### src/rtl/mips_multicycle_ctrl.sv
// rtl/mips_multicycle_ctrl.sv - multicycle MIPS control FSM with memory handshake, illegal trap and retire counter
module mips_multicycle_ctrl #(
    parameter int CNT_W = 32
) (
    input  logic             clk,
    input  logic             rst,
    input  logic [5:0]       opcode,
    input  logic             zero,
    input  logic             mem_ready,
    output logic             mem_req,
    output logic             IorD,
    output logic             MemWrite,
    output logic             IRWrite,
    output logic             RegDst,
    output logic             MemtoReg,
    output logic             RegWrite,
    output logic             ALUSrcA,
    output logic [1:0]       ALUSrcB,
    output logic [1:0]       ALUOp,
    output logic [1:0]       PCSrc,
    output logic             pc_en,
    output logic             illegal,
    output logic [3:0]       state,
    output logic [CNT_W-1:0] retired
);

    typedef enum logic [3:0] {
        S_FETCH   = 4'd0,
        S_DECODE  = 4'd1,
        S_MEMADR  = 4'd2,
        S_MEMRD   = 4'd3,
        S_MEMWB   = 4'd4,
        S_MEMWR   = 4'd5,
        S_EXEC    = 4'd6,
        S_ALUWB   = 4'd7,
        S_BRANCH  = 4'd8,
        S_ADDIEX  = 4'd9,
        S_ADDIWB  = 4'd10,
        S_JUMP    = 4'd11,
        S_ILLEGAL = 4'd12
    } state_t;

    localparam logic [5:0] OP_RTYPE = 6'b000000;
    localparam logic [5:0] OP_LW    = 6'b100011;
    localparam logic [5:0] OP_SW    = 6'b101011;
    localparam logic [5:0] OP_BEQ   = 6'b000100;
    localparam logic [5:0] OP_ADDI  = 6'b001000;
    localparam logic [5:0] OP_J     = 6'b000010;

    state_t state_q;
    state_t state_d;
    logic   pc_write;
    logic   branch;

    assign state = state_q;

    // State register; reset restarts at FETCH from any point of an instruction
    always_ff @(posedge clk or posedge rst) begin
        if (rst) begin
            state_q <= S_FETCH;
        end else begin
            state_q <= state_d;
        end
    end

    // Retired counter: every return to FETCH completes one instruction
    always_ff @(posedge clk or posedge rst) begin
        if (rst) begin
            retired <= '0;
        end else if (state_q != S_FETCH && state_q != S_ILLEGAL && state_d == S_FETCH) begin
            retired <= retired + CNT_W'(1);
        end
    end

    // Next-state logic; only FETCH, MEMRD and MEMWR wait on the memory
    always_comb begin
        state_d = state_q;
        case (state_q)
            S_FETCH:  if (mem_ready) state_d = S_DECODE;
            S_DECODE: begin
                case (opcode)
                    OP_LW, OP_SW: state_d = S_MEMADR;
                    OP_RTYPE:     state_d = S_EXEC;
                    OP_BEQ:       state_d = S_BRANCH;
                    OP_ADDI:      state_d = S_ADDIEX;
                    OP_J:         state_d = S_JUMP;
                    default:      state_d = S_ILLEGAL;
                endcase
            end
            S_MEMADR: state_d = (opcode == OP_SW) ? S_MEMWR : S_MEMRD;
            S_MEMRD:  if (mem_ready) state_d = S_MEMWB;
            S_MEMWB:  state_d = S_FETCH;
            S_MEMWR:  if (mem_ready) state_d = S_FETCH;
            S_EXEC:   state_d = S_ALUWB;
            S_ALUWB:  state_d = S_FETCH;
            S_BRANCH: state_d = S_FETCH;
            S_ADDIEX: state_d = S_ADDIWB;
            S_ADDIWB: state_d = S_FETCH;
            S_JUMP:   state_d = S_FETCH;
            S_ILLEGAL: state_d = S_ILLEGAL;
            default:  state_d = S_ILLEGAL;
        endcase
    end

    // Output decode from state, with everything held low while rst is high
    always_comb begin
        mem_req  = 1'b0;
        IorD     = 1'b0;
        MemWrite = 1'b0;
        IRWrite  = 1'b0;
        RegDst   = 1'b0;
        MemtoReg = 1'b0;
        RegWrite = 1'b0;
        ALUSrcA  = 1'b0;
        ALUSrcB  = 2'b00;
        ALUOp    = 2'b00;
        PCSrc    = 2'b00;
        illegal  = 1'b0;
        pc_write = 1'b0;
        branch   = 1'b0;
        case (state_q)
            S_FETCH: begin
                mem_req  = 1'b1;
                ALUSrcB  = 2'b01;
                IRWrite  = mem_ready;
                pc_write = mem_ready;
            end
            S_DECODE: ALUSrcB = 2'b11;
            S_MEMADR: begin
                ALUSrcA = 1'b1;
                ALUSrcB = 2'b10;
            end
            S_MEMRD: begin
                mem_req = 1'b1;
                IorD    = 1'b1;
            end
            S_MEMWB: begin
                MemtoReg = 1'b1;
                RegWrite = 1'b1;
            end
            S_MEMWR: begin
                mem_req  = 1'b1;
                IorD     = 1'b1;
                MemWrite = 1'b1;
            end
            S_EXEC: begin
                ALUSrcA = 1'b1;
                ALUOp   = 2'b10;
            end
            S_ALUWB: begin
                RegDst   = 1'b1;
                RegWrite = 1'b1;
            end
            S_BRANCH: begin
                ALUSrcA = 1'b1;
                ALUOp   = 2'b01;
                PCSrc   = 2'b01;
                branch  = 1'b1;
            end
            S_ADDIEX: begin
                ALUSrcA = 1'b1;
                ALUSrcB = 2'b10;
            end
            S_ADDIWB: RegWrite = 1'b1;
            S_JUMP: begin
                PCSrc    = 2'b10;
                pc_write = 1'b1;
            end
            S_ILLEGAL: illegal = 1'b1;
            default: illegal = 1'b1;
        endcase
        pc_en = pc_write | (branch & zero);
        if (rst) begin
            mem_req  = 1'b0;
            IorD     = 1'b0;
            MemWrite = 1'b0;
            IRWrite  = 1'b0;
            RegDst   = 1'b0;
            MemtoReg = 1'b0;
            RegWrite = 1'b0;
            ALUSrcA  = 1'b0;
            ALUSrcB  = 2'b00;
            ALUOp    = 2'b00;
            PCSrc    = 2'b00;
            pc_en    = 1'b0;
            illegal  = 1'b0;
        end
    end

endmodule

### config.mk
export PLATFORM = asap7
export DESIGN_NAME = mips_multicycle_ctrl
export DESIGN_NICKNAME = d
export VERILOG_FILES = /design/src/rtl/mips_multicycle_ctrl.sv
export SDC_FILE = /design/constraint.sdc
export NUM_CORES = 1
export LEC_CHECK = 0
export BUFFER_PORTS_ARGS = -buffer_cell BUFx2_ASAP7_75t_R
export CAP_MARGIN = 15
export CORE_ASPECT_RATIO = 0.7
export CORE_UTILIZATION = 40
export CORNER = TC
export CTS_BUF_LIST = BUFx16f_ASAP7_75t_R
export CTS_CLUSTER_DIAMETER = 20
export DETAILED_ROUTE_END_ITERATION = 10
export PLACE_DENSITY = 0.65
export SYNTH_ARGS = -nofsm -noshare
export SYNTH_HDL_FRONTEND = slang
export SYNTH_SLANG_ARGS = --single-unit
export TNS_END_PERCENT = 30
### constraint.sdc
# times in ps, capacitances in fF
create_clock -name clk -period 350 [get_ports clk]
set_input_delay 70 -clock clk [delete_from_list [all_inputs] [get_ports clk]]
set_output_delay 70 -clock clk [all_outputs]
set_load 2 [all_outputs]
### asap7_excerpts/config.mk
# From asap7/config.mk (excerpt)
# The design's config.mk overrides what is set with ?=.
export DONT_USE_CELLS          = *x1p*_ASAP7* *xp*_ASAP7*
export DONT_USE_CELLS          += SDF* ICG*
export MIN_ROUTING_LAYER       ?= M2
export MIN_CLK_ROUTING_LAYER   ?= M4
export MAX_ROUTING_LAYER       ?= M7
### asap7_excerpts/tech.lef
# From asap7/lef/asap7_tech_1x_201209.lef (excerpt)
LAYER M2
  TYPE ROUTING ;
  DIRECTION HORIZONTAL ;
  WIDTH 0.018 ;
  PITCH 0.045 0.036 ;
END M2
LAYER M3
  TYPE ROUTING ;
  DIRECTION VERTICAL ;
  PITCH 0.036 ;
  WIDTH 0.018 ;
END M3
LAYER M4
  TYPE ROUTING ;
  DIRECTION HORIZONTAL ;
  PITCH 0.048 ;
  WIDTH 0.024 ;
END M4
LAYER M5
  TYPE ROUTING ;
  DIRECTION VERTICAL ;
  PITCH 0.048 ;
  WIDTH 0.024 ;
END M5
LAYER M6
  TYPE ROUTING ;
  DIRECTION HORIZONTAL ;
  PITCH 0.064 ;
  WIDTH 0.032 ;
END M6
LAYER M7
  TYPE ROUTING ;
  DIRECTION VERTICAL ;
  PITCH 0.064 ;
  WIDTH 0.032 ;
  TYPE ROUTING ;
  DIRECTION VERTICAL ;
END M7
# From asap7/lef/asap7sc7p5t_28_R_1x_220121a.lef (excerpt)
SITE asap7sc7p5t
  CLASS CORE ;
  SIZE 0.054 BY 0.270 ;
END asap7sc7p5t
### asap7_excerpts/setRC.tcl
# From asap7/setRC.tcl (excerpt)
# Resistance in kohm and capacitance in fF, per um of wire. Final timing uses extracted values instead.
set_layer_rc -layer M2 -resistance 4.62311E-02 -capacitance 1.84542E-01
set_layer_rc -layer M3 -resistance 3.63251E-02 -capacitance 1.53955E-01
set_layer_rc -layer M4 -resistance 2.03083E-02 -capacitance 1.89434E-01
set_layer_rc -layer M5 -resistance 1.93005E-02 -capacitance 1.71593E-01
set_layer_rc -layer M6 -resistance 1.18619E-02 -capacitance 1.76146E-01
set_layer_rc -layer M7 -resistance 1.25311E-02 -capacitance 1.47030E-01
set_wire_rc -signal -resistance 3.23151E-02 -capacitance 1.73323E-01
set_wire_rc -clock -resistance 5.13971E-02 -capacitance 1.44549E-01
### asap7_excerpts/cells.lib
/* An excerpt, not the whole library; the values are those that the flow read. It holds, for a
   selection of cell families, the type with the most total area after synthesis (run 1). Some cells
   of the worst setup path after layout (run 1) are included. Some of that path's arcs have their
   delay table, in full. All files have the units and conditions of the first. Other cells,
   attributes and tables are omitted. */
/* asap7/lib/NLDM/asap7sc7p5t_INVBUF_RVT_TT_nldm_220122.lib.gz */
library (asap7sc7p5t_INVBUF_RVT_TT_nldm_211120) {
  delay_model : table_lookup;
  capacitive_load_unit (1,ff);
  leakage_power_unit : "1pW";
  time_unit : "1ps";
  voltage_unit : "1V";
  input_threshold_pct_fall : 50;
  input_threshold_pct_rise : 50;
  nom_temperature : 25;
  nom_voltage : 0.7;
  output_threshold_pct_fall : 50;
  output_threshold_pct_rise : 50;
  slew_lower_threshold_pct_fall : 10;
  slew_lower_threshold_pct_rise : 10;
  slew_upper_threshold_pct_fall : 90;
  slew_upper_threshold_pct_rise : 90;
  operating_conditions (PVT_0P7V_25C) {
    process : 1;
    temperature : 25;
    voltage : 0.7;
  }
  lu_table_template (delay_template_7x7_x1) {
    variable_1 : input_net_transition;
    variable_2 : total_output_net_capacitance;
  }
  cell (BUFx3_ASAP7_75t_R) {
    area : 0.08748;
    pin (Y) {
      direction : output;
      function : "A";
      max_capacitance : 92.16;
      timing () {
        related_pin : "A";
        timing_sense : positive_unate;
        timing_type : combinational;
        cell_fall (delay_template_7x7_x1) {
          index_1 ("5, 10, 20, 40, 80, 160, 320");
          index_2 ("1.44, 2.88, 5.76, 11.52, 23.04, 46.08, 92.16");
          values ( \
            "16.6395, 18.8667, 22.6254, 29.2754, 41.9648, 67.0208, 116.975", \
            "18.3329, 20.5664, 24.3236, 30.9962, 43.6936, 68.7655, 118.733", \
            "22.0225, 24.2364, 27.9728, 34.4761, 47.1618, 72.2073, 122.171", \
            "28.2286, 30.5576, 34.4179, 41.1153, 53.6814, 78.6843, 128.637", \
            "36.802, 39.3076, 43.3931, 50.3196, 63.009, 88.0221, 137.98", \
            "48.5232, 51.374, 55.7983, 62.9923, 75.8811, 100.929, 150.946", \
            "64.3952, 67.6884, 72.6856, 80.5673, 93.6845, 118.575, 168.232" \
          );
        }
      }
    }
    pin (A) {
      direction : input;
      capacitance : 0.62959;
    }
  }
}
/* asap7/lib/NLDM/asap7sc7p5t_SEQ_RVT_TT_nldm_220123.lib */
library (asap7sc7p5t_SEQ_RVT_TT_nldm_220123) {
  cell (DFFASRHQNx1_ASAP7_75t_R) {
    area : 0.37908;
    leakage_power () {
      value : 288.555;
    }
    pin (QN) {
      direction : output;
      function : "IQN";
      max_capacitance : 46.08;
    }
    pin (CLK) {
      direction : input;
      capacitance : 0.462899;
    }
    pin (D) {
      direction : input;
      capacitance : 0.561679;
    }
    pin (RESETN) {
      direction : input;
      capacitance : 0.73979;
    }
    pin (SETN) {
      direction : input;
      capacitance : 1.07945;
    }
    ff (IQN,IQNN) {
      clear : "!SETN";
      clocked_on : "CLK";
      next_state : "!D";
      preset : "!RESETN";
    }
  }
}
/* asap7/lib/NLDM/asap7sc7p5t_SIMPLE_RVT_TT_nldm_211120.lib.gz */
library (asap7sc7p5t_SIMPLE_RVT_TT_nldm_211120) {
  lu_table_template (delay_template_7x7_x1) {
    variable_1 : input_net_transition;
    variable_2 : total_output_net_capacitance;
  }
  cell (OR4x1_ASAP7_75t_R) {
    area : 0.10206;
    leakage_power () {
      value : 88.8269;
    }
    pin (Y) {
      direction : output;
      function : "(A) + (B) + (C) + (D)";
      max_capacitance : 46.08;
      timing () {
        related_pin : "D";
        timing_sense : positive_unate;
        timing_type : combinational;
        cell_fall (delay_template_7x7_x1) {
          index_1 ("5, 10, 20, 40, 80, 160, 320");
          index_2 ("0.72, 1.44, 2.88, 5.76, 11.52, 23.04, 46.08");
          values ( \
            "36.674, 40.7448, 47.3437, 58.3922, 78.1093, 115.792, 190.54", \
            "37.6846, 41.7428, 48.3407, 59.393, 79.099, 116.809, 191.546", \
            "39.549, 43.6281, 50.2253, 61.2706, 80.98, 118.685, 193.412", \
            "42.9612, 47.0284, 53.5922, 64.6341, 84.3385, 122.039, 196.768", \
            "47.8582, 52.0525, 58.8766, 70.0989, 89.9795, 127.712, 202.461", \
            "54.7942, 59.236, 66.3184, 77.8726, 98.0583, 136.125, 210.858", \
            "65.7483, 70.5089, 78.165, 90.1969, 110.737, 148.931, 224.166" \
          );
        }
      }
    }
    pin (A) {
      direction : input;
      capacitance : 0.596175;
    }
    pin (B) {
      direction : input;
      capacitance : 0.551855;
    }
    pin (C) {
      direction : input;
      capacitance : 0.547777;
    }
    pin (D) {
      direction : input;
      capacitance : 0.567232;
    }
  }
  cell (XNOR2x2_ASAP7_75t_R) {
    area : 0.16038;
    leakage_power () {
      value : 236.537;
    }
    pin (Y) {
      direction : output;
      function : "(A * B) + (!A * !B)";
      max_capacitance : 92.16;
    }
    pin (A) {
      direction : input;
      capacitance : 0.972655;
    }
    pin (B) {
      direction : input;
      capacitance : 0.940348;
    }
  }
}
**After elaboration in Yosys (flattened, before gate mapping)**

Index checks and enable logic that the tools add are counted.
Widths: inputs -> output; s select.

- Register bits after elaboration: 36
- Input port bits: 10
- Output and inout bits: 52
- Logic and storage cells: 69

- $add $sub $neg: 1
- Eq/ne operators: 17
- Multiplexer cells: 33
- Bitwise operators: 2
- Reduce and logical (&&, ||, !) cells: 14

Operators with widths:

| cell | count |
|---|---|
| $add 32x1->32 const B | 1 |
| $pmux 4 s8 | 1 |
| $mux 1 | 20 |
| $pmux 4 s5 | 1 |
| $eq 4x3->1 const B | 4 |
| $eq 4x4->1 const B | 4 |
| $eq 6x6->1 const B | 2 |
| $mux 4 | 3 |
| $reduce_or 12->1 | 1 |
| $eq 4x2->1 const B | 2 |
| $logic_not 4->1 | 2 |
| $pmux 2 s2 | 2 |
| $eq 6x2->1 const B | 1 |
| $eq 6x3->1 const B | 1 |
| $eq 6x4->1 const B | 1 |
| $logic_not 6->1 | 1 |
| $mux 2 | 3 |
| $pmux 2 s3 | 1 |
| $reduce_or 2->1 | 3 |
| $reduce_or 3->1 | 2 |
| $reduce_or 5->1 | 1 |
| $eq 4x1->1 const B | 1 |
| $ne 4x4->1 const B | 1 |
| $reduce_bool 4->1 | 1 |
| other kinds (6) | 7 |

**Logic depth before layout (Yosys ltp)**

Gate-level depths: netlist (run 1).

- Word-level depth: 6
- Gate-level depth with buffers: 9
- Mapped depth without buffers: 7

**Worst setup path before layout (run 1)**

Ideal clock, no wire load.

- Path type: flip-flop to flip-flop
- Start point: register retired[1]
- End point: register retired[24]
- Library setup time: 27.0 ps
- Arrival time: 372.9 ps
- Required time: 323.0 ps
- Path slack: -49.9 ps
- Stages on the path, launching flop included: 9
- Buffers on the path: 1
- Clock period less this slack: 399.9 ps
- Path through: DFFASRHQNx1 -> OR4x1 -> OR2x2 -> OR3x2 -> OR5x1 -> OR4x2 -> BUFx6f -> OR4x1 -> XNOR2x1

- Cells in the longest elaborated chain, start to end: 1

RTL lines:

| what | line | source |
|---|---|---|
| start: declaration | 24 | `output logic [CNT_W-1:0] retired` |
| start signal: assignment | 71 | `retired <= retired + CNT_W'(1);` |
| $add 32x1->32 | 71 |  |

Every way passes these cells.
A chain may end at the register's enable or synchronous reset.

**Worst setup path in the final report (run 1)**

- Start point: register retired[0]
- End point: register retired[21]

The elaborated chain is that of the path after synthesis.

**Use of the excerpt's cells after synthesis (run 1)**

Instances and area:

| library cell | count | area of all instances (um^2) |
|---|---|---|
| DFFASRHQNx1 | 36 | 13.647 |
| XNOR2x2 | 20 | 3.208 |
| OR4x1 | 22 | 2.245 |
| other types (26) | 167 | 14.536 |
| total | 245 | 33.636 |

**Worst setup path after layout (run 1), arc by arc**

Loads are pin plus wire capacitance. Wire resistance can move a delay away from a plain table lookup.

- Path type: flip-flop to flip-flop
- Clock arrival at the launching flip-flop: 39.1 ps

Arc by arc:

| library cell | arc | edges | wire delay to the input (ps) | input transition (ps) | fanout | load capacitance (fF) | cell delay (ps) |
|---|---|---|---|---|---|---|---|
| DFFASRHQNx1 | CLK -> QN | rise -> fall | 0.0 | 9.8 | 2 | 1.33 | 58.8 |
| OR4x1 | D -> Y | fall -> fall | 0.1 | 26.5 | 2 | 1.34 | 44.1 |
| OR2x2 | A -> Y | fall -> fall | 0.1 | 18.5 | 2 | 1.37 | 26.7 |
| OR3x2 | A -> Y | fall -> fall | 0.1 | 11.1 | 2 | 1.64 | 34.6 |
| OR5x1 | D -> Y | fall -> fall | 0.1 | 15.1 | 2 | 1.59 | 52.1 |
| OR4x2 | B -> Y | fall -> fall | 0.1 | 22.9 | 7 | 5.38 | 57.6 |
| BUFx3 | A -> Y | fall -> fall | 0.5 | 33.1 | 2 | 1.65 | 26.3 |
| OR4x1 | B -> Y | fall -> fall | 0.2 | 9.4 | 1 | 1.61 | 40.0 |
| XNOR2x1 | B -> Y | fall -> rise | 0.1 | 20.7 | 1 | 0.72 | 14.1 |

- Arrival time: 395.0 ps
- Required time: 369.6 ps
- Path slack: -25.4 ps

==> metrics.md, run 1 <==
| Metric | Value |
|---|---|
| Status | `complete, but fails checks` |
| Violations in the final reports | `negative setup slack` |
| Minimum clock period | `375 ps` |
| Post-DR wirelength/cell | `1.63 microns` |
| Worst setup margin | `-25.4 ps` |
| Clock Skews | `~2.2 ps` |
| Sw Ratio | `between 30% and 40%` |
| Sw power | `between 200 and 250 uW` |
| Starting density of the core | `40.8%` |
| Placer Congestion | `about 0.54` |
| Max-slew violations | `0` |
| First-pass GRT wire length | `1120 microns` |
| Crit. End Element | `register` |
| Leading area contributor after synthesis | `DFFASRHQNx1` |
| Max Freq | `2.66 GHz` |
| Top cells by count, synth | `44 x INVx1, 36 x DFFASRHQNx1, 22 x OR4x1` |
| Power Density | `13000 nW/um^2` |
| RSZ-0062 raised after global routing | `true` |
| I/O pins | `62` |
| Clk sink count | `36` |
| Vias in the first global route | `2492` |
| Netlist Area Pre-Place | `33.6 sq um` |
| DR DRC count | `0` |
| Reg2reg setup slack | `-25 ps` |
| Capture point of the worst reg-to-reg path | `retired[21]$_DFFE_PP0P_` |
| Vias per cell | `around 6.3` |
| RR Startpoint | `retired[0]$_DFFE_PP0P_` |
| Hold slack | `48.2 ps` |
| Inst Count DP | `414` |
| Synth warn | `1` |
| Non-Filler Instances | `430` |
| Total CTS buffers | `5` |
| Internal power | `roughly 370 uW` |
| Hold buffers post-CTS | `0` |
| Leakage power | `roughly 40 nW` |
| CTS tree | `done` |
| Reg2Reg Depth | `8` |
| Post-route cell area | `45.7 sq um` |
| Total Power | `594 uW` |
| Worst setup path endpoint | `retired[21]$_DFFE_PP0P_` |
| Endpoints failing setup | `15` |
| Horiz. Die Dim | `13.0 microns` |
| Root buffer cell | `BUFx16f` |
| Clk network pwr share | `between 20% and 30%` |
| Most frequent cell after synthesis | `INVx1` |
| Worst slew pin tran | `110 ps` |
| Grt total ovfl | `0` |
| Die height | `9.67 microns` |
| Initial drt markers | `37` |
| Maxcap violations | `0` |
| H-tree depth | `2` |
| Worst Setup SP | `retired[0]$_DFFE_PP0P_` |
| CP arrival | `395 ps` |
| Register bit total from synthesis | `36` |
| Main flop type after synthesis | `DFFASRHQNx1` |
| Total iterations of the first detailed-routing run | `3` |
| Final period util | `107%` |
| Share of cells above drive strength 1 | `a little over two fifths` |
| Vias | `around 2700` |
| Area delta synth->final | `35.9%` |
| DRT Wirelength | `roughly 700 microns` |
| Startpoint types | `register` |
| WS Path Type | `register to register` |
| Asr flop ratio synth | `100%` |
| Slew margin rel. | `65.7%` |
| Pin count of the biggest net entering global routing | `36` |
| Hold WC Path Type | `input pin to asynchronous set/reset pin` |
| All-Layer GR Usage | `6.93%` |
| Sequential group share of total power | `about a fifth` |
| Dpl cell area | `43.2 sq um` |
| Maximum clock path buffer count | `2` |
| Core Rows | `28` |
| Yosys top cell area share | `40.6%` |
| Instance count of the mapped netlist | `approximately 250` |
| Final Hold Fails | `0` |
| Layout Nets | `383` |
| Reg clk slew, reported paths | `a little under 10 ps` |
| Power share of the combinational group | `53.4%` |
| Worst IR Drop VDD | `5.23 mV` |
| Clock Latency Late Sink | `39 ps` |
| Core Area | `82.5 sq um` |
| CP max FO | `7` |
| Die ar. | `roughly 130 sq um` |
| DP HPWL | `531 microns` |
| Synth top area cells | `DFFASRHQNx1 41%, XNOR2x2 9.5%, OR4x1 6.7%` |
| Routed Antenna Nets | `0` |
| Register area share after synthesis | `around 41%` |
| Avg Cell Area, Syn | `0.137 sq um` |
| N_diodes | `0` |
| Worst EP required | `370 ps` |
| Library cells used by synthesis | `29` |
| PortBufs | `just over 60` |
## power by group through the flow
stage / Sequential (mW) / Combinational, mW / Clock (mW)
after floorplan: 0.131 / 0.211 / 0
after detailed placement: 0.130 / 0.306 / 0
after global placement: 0.130 / 0.307 / 0
after global routing: 0.127 / 0.332 / 0.157
after CTS: 0.126 / 0.317 / 0.152
final: 0.126 / 0.317 / 0.151
## stage by stage
stage	setup TNS [ps]	worst slack, ps	utilization [%]
final	-296	-25.4	55.4
after CTS	-288	-24.3	55.4
after global routing	-430	-33.8	55.4
after global placement	-389	-37.0	52.3
after detailed placement	-457	-41.8	52.3
after floorplan	-719	-48.4	-
## flip-flops by register name (all words and copies together), names as in the netlist
register,count
state,4
retired,32
## cells by family (layout without fill, tap and decap cells)
group                  Yosys count  count (layout)  share of synthesized area [%]
other                            1              36                          0.130
XOR/XNOR                        29              29                           14.2
AO/OA/AOI/OAI                   25              25                           8.24
buffers and inverters           58             151                           8.97
AND/OR/NAND/NOR                 96              97                           27.9
flip-flops                      36              36                           40.6
## layout by cell type (no fill, tap or decap), drive strengths merged
cell type and count:
OR5 7, BUF 104, AND5 2, AND4 7
NAND2 5, OR3 16, AOI21 1, OR4 27
AND3 11, XOR2 1, AOI22 2, NOR2 5
NAND3 2, XNOR2 28, OR2 5, AO21 6
AND2 10, DFFASRHQN 36, OA211 2, INV 47
TIEHI 36, OA21 4, OAI21 9, AO221 1
## what timing repair did
item                                    in CTS  in global routing
resized for setup                            0                  3
endpoints found under the setup margin      17                 17
pin swaps                                   10                  3
cloned                                       1                  0
setup buffers                                7                  0
## routing by layer
layer | part of all wire, % | GRT usage, % | wire [microns] | up-vias
M4 | 11 | 1.79 | 78 | 45
M6 | 0 | 0 | 0 | 0
M5 | 6.0 | 2.63 | 42 | 0
M7 | 0 | 0 | 0 | -
M1 | - | - | - | 1036
M2 | 41 | 17.8 | 288 | 1467
M3 | 41 | 12.0 | 290 | 182
## critical path: stages (launching register included)
cell         delay (ps)
DFFASRHQNx1          59
OR4x1                44
OR2x2                27
OR3x2                35
OR5x1                52
OR4x2                58
BUFx3                26
OR4x1                40
XNOR2x1              14
## worst min-delay path by stage
stage	slack [ps]	to	from	cells after the start
2_1_floorplan	73	retired[4]$_DFFE_PP0P_	retired[4]$_DFFE_PP0P_	2
3_3_place_gp	70	retired[30]$_DFFE_PP0P_	retired[30]$_DFFE_PP0P_	2
3_5_place_dp	71	retired[27]$_DFFE_PP0P_	retired[27]$_DFFE_PP0P_	2
4_1_cts	47	state[0]$_DFF_PP0_	rst	2
5_1_grt	49	state[0]$_DFF_PP0_	rst	2
6_report	48	state[0]$_DFF_PP0_	rst	2
## final cells by class
type | instances | area, sq um
well taps | 56 | 1.63
clock buffers | 5 | 1.60
inverters | 44 | 1.94
clock inverters | 3 | 0.175
tie cells | 36 | 1.57
fillers | 465 | 36.8
multi-input cells | 151 | 17.0
repair buffers | 99 | 8.09
flip-flops and latches | 36 | 13.6
Power figures use the tool's default switching activity.
==> run 2: changes to the inputs <==
--- a/config.mk
+++ b/config.mk
@@ -13,8 +13,8 @@
 export CTS_BUF_LIST = BUFx16f_ASAP7_75t_R
 export CTS_CLUSTER_DIAMETER = 20
 export DETAILED_ROUTE_END_ITERATION = 10
-export PLACE_DENSITY = 0.65
+export PLACE_DENSITY = 0.63
 export SYNTH_ARGS = -nofsm -noshare
 export SYNTH_HDL_FRONTEND = slang
 export SYNTH_SLANG_ARGS = --single-unit
-export TNS_END_PERCENT = 30
+export TNS_END_PERCENT = 1
==> constraint.sdc (replaced) <==
# times in ps, capacitances in fF
create_clock -name clk -period 470 [get_ports clk]
set_input_delay 94 -clock clk [delete_from_list [all_inputs] [get_ports clk]]
set_output_delay 94 -clock clk [all_outputs]
set_load 2 [all_outputs]
==> metrics.md, run 2 (synthesis results as in run 1) <==
| Metric | Value |
|---|---|
| Core Area | `82.5 sq um (unchanged)` |
| WS Path Type | `register to register` |
| I/O pins | `62 (unchanged)` |
| Reg2Reg Depth | `7 (-1)` |
| Clock Skews | `2.73 ps (+0.518 ps)` |
| H-tree depth | `2 (unchanged)` |
| Area delta synth->final | `26.4%` |
| Clock Latency Late Sink | `40 ps (about the same)` |
| CP arrival | `448 ps (+52 ps)` |
| Worst setup margin | `43.9 ps (+69.3 ps)` |
| Root buffer cell | `BUFx16f` |
| Total negative setup slack | `0 ps (+296 ps)` |
| Power Density | `9440 nW/um^2 (-27%)` |
| Vias | `2548 (-6.7%)` |
| Core Util, Final | `51.6% (-3.9 points)` |
| Reg clk slew, reported paths | `10 ps (about the same)` |
| Initial drt markers | `109 (+190%)` |
| Die ar. | `125 sq um (unchanged)` |
| Worst slew pin tran | `110 ps (+0.551 ps)` |
| Crit. End Element | `register` |
| Starting density of the core | `40.8% (unchanged)` |
| Max Freq | `2.35 GHz (-12%)` |
| Core Rows | `28 (unchanged)` |
| Postcts setup bufs | `0 (-7)` |
| Post-route cell area | `42.5 sq um (-7.0%)` |
| DRT Wirelength | `657 microns (-6.1%)` |
| Most frequent cells in the layout | `61 x BUFx2, 46 x INVx1, 36 x DFFASRHQNx1, 36 x TIEHIx1, 22 x OR4x1` |
| Startpoint types | `register` |
| Routed Antenna Nets | `0 (unchanged)` |
| CP max FO | `15 (+8)` |
| N_diodes | `0 (unchanged)` |
| All-Layer GR Usage | `6.68% (-0.24 points)` |
| Final Hold Fails | `0 (unchanged)` |
| Maxcap violations | `0 (unchanged)` |
| Max FFs per register | `32 (unchanged)` |
| Vias in the first global route | `2368 (-5.0%)` |
| RSZ-0062 raised after global routing | `false` |
| Layout Nets | `351 (-8.4%)` |
| Post-DR wirelength/cell | `1.65 microns (+1.4%)` |
| Max-slew violations | `0 (unchanged)` |
| CTS tree | `done` |
| Hold buffers post-CTS | `0 (unchanged)` |
| Hold WC Path Type | `input pin to asynchronous set/reset pin` |
| Leakage power | `34.8 nW (-14%)` |
| Horiz. Die Dim | `13.0 microns (unchanged)` |
| Vias per cell | `6.40 (+0.84%)` |
| Minimum clock period | `426 ps (+50.7 ps)` |
| Share of cells above drive strength 1 | `35.4% (-6.3 points)` |
| Slew margin rel. | `65.5% (-0.17 points)` |
| Maximum clock path buffer count | `2 (unchanged)` |
| Total CTS buffers | `5 (unchanged)` |
| Most common cell after layout, fill and taps aside | `BUFx2` |
| Dpl cell area | `40.8 sq um (-5.5%)` |
| Area of the multi-input gates | `16.9 sq um (-0.68%)` |
| Capture point of the worst reg-to-reg path | `retired[29]$_DFFE_PP0P_` |
| Endpoints failing setup | `0 (-15)` |
| Grt total ovfl | `0 (unchanged)` |
| RR Startpoint | `retired[1]$_DFFE_PP0P_` |
| Worst EP required | `491 ps (+122 ps)` |
| Status | `finished, final reports clean` |
| DR DRC count | `0 (unchanged)` |
| Placer Congestion | `0.553 (+2.1%)` |
| Biggest register | `retired` |
| Pin count of the biggest net entering global routing | `37 (+2.8%)` |
| Worst slack, placed | `48.4 ps (+90.2 ps)` |
| Reg2reg setup slack | `44 ps (+69 ps)` |
| Flip-flop and latch area | `13.6 sq um (unchanged)` |
| Worst IR Drop VDD | `4.25 mV (-19%)` |
| FILL cells | `460 (-1.1%)` |
| Clk sink count | `36 (unchanged)` |
| Total Power | `401 uW (-33%)` |
| Die height | `9.67 microns (unchanged)` |
| First-pass GRT wire length | `1090 microns (-3.1%)` |
| DP HPWL | `490 microns (-7.7%)` |
| Total iterations of the first detailed-routing run | `4 (+1)` |
| Final period util | `90.7% (-17 points)` |
| Post-CTS sizing | `0 (unchanged)` |
| PortBufs | `61 (unchanged)` |
run 2: changes by cell type in the layout (fill, tap and decap cells not counted), sizes merged:
cell / previous run / this run
BUF: 104 / 73
OR4: 27 / 26
run 2: stage by stage:
step                      hold slack, ps  instances
after floorplan                     72.9        280
after global placement              70.0        390
after detailed placement            71.6        390
after CTS                           69.2        398
after global routing                71.3        398
final                               70.4        398
run 2: worst max-delay path by stage:
stage	slack [ps]	cells past startpoint	end	from
2_1_floorplan	34	5	pc_en	rst
3_3_place_gp	53	7	retired[22]$_DFFE_PP0P_	retired[1]$_DFFE_PP0P_
3_5_place_dp	48	7	retired[25]$_DFFE_PP0P_	retired[1]$_DFFE_PP0P_
4_1_cts	44	7	retired[25]$_DFFE_PP0P_	retired[1]$_DFFE_PP0P_
5_1_grt	35	7	retired[29]$_DFFE_PP0P_	retired[1]$_DFFE_PP0P_
6_report	44	7	retired[29]$_DFFE_PP0P_	retired[1]$_DFFE_PP0P_
run 2: critical path: stages (launching register included):
cell,delay [ps]
DFFASRHQNx1,74
OR4x1,46
OR2x2,29
OR3x2,45
OR5x1,55
OR4x2,69
OR5x1,54
XNOR2x2,31
run 2: cell type report:
type / instances / share of cell area (%)
Tap cell: 56 / 3.84
Sequential cell: 36 / 32.1
Tie cell: 36 / 3.70
Inverter: 44 / 4.53
Timing Repair Buffer: 68 / 11.9
Clock inverter: 3 / 0.343
Clock buffer: 5 / 3.77
Multi-Input combinational cell: 150 / 39.8
run 2: report_power, final:
part,internal [mW],switching [mW],leakage (nW)
Sequential,0.0855,0.0139,5.68
Clock,0.0746,0.0369,2.66
Combinational,0.0802,0.110,26.4
Total,0.240,0.161,34.8
run 2: per-layer routing:
metal / GRT usage, % / up-vias / wire length, microns
M7: 0 / - / 0
M6: 0 / 0 / 0
M5: 2.56 / 0 / 39
M4: 2.56 / 50 / 59
M3: 12.0 / 146 / 291
M2: 15.8 / 1380 / 267
M1: - / 972 / -
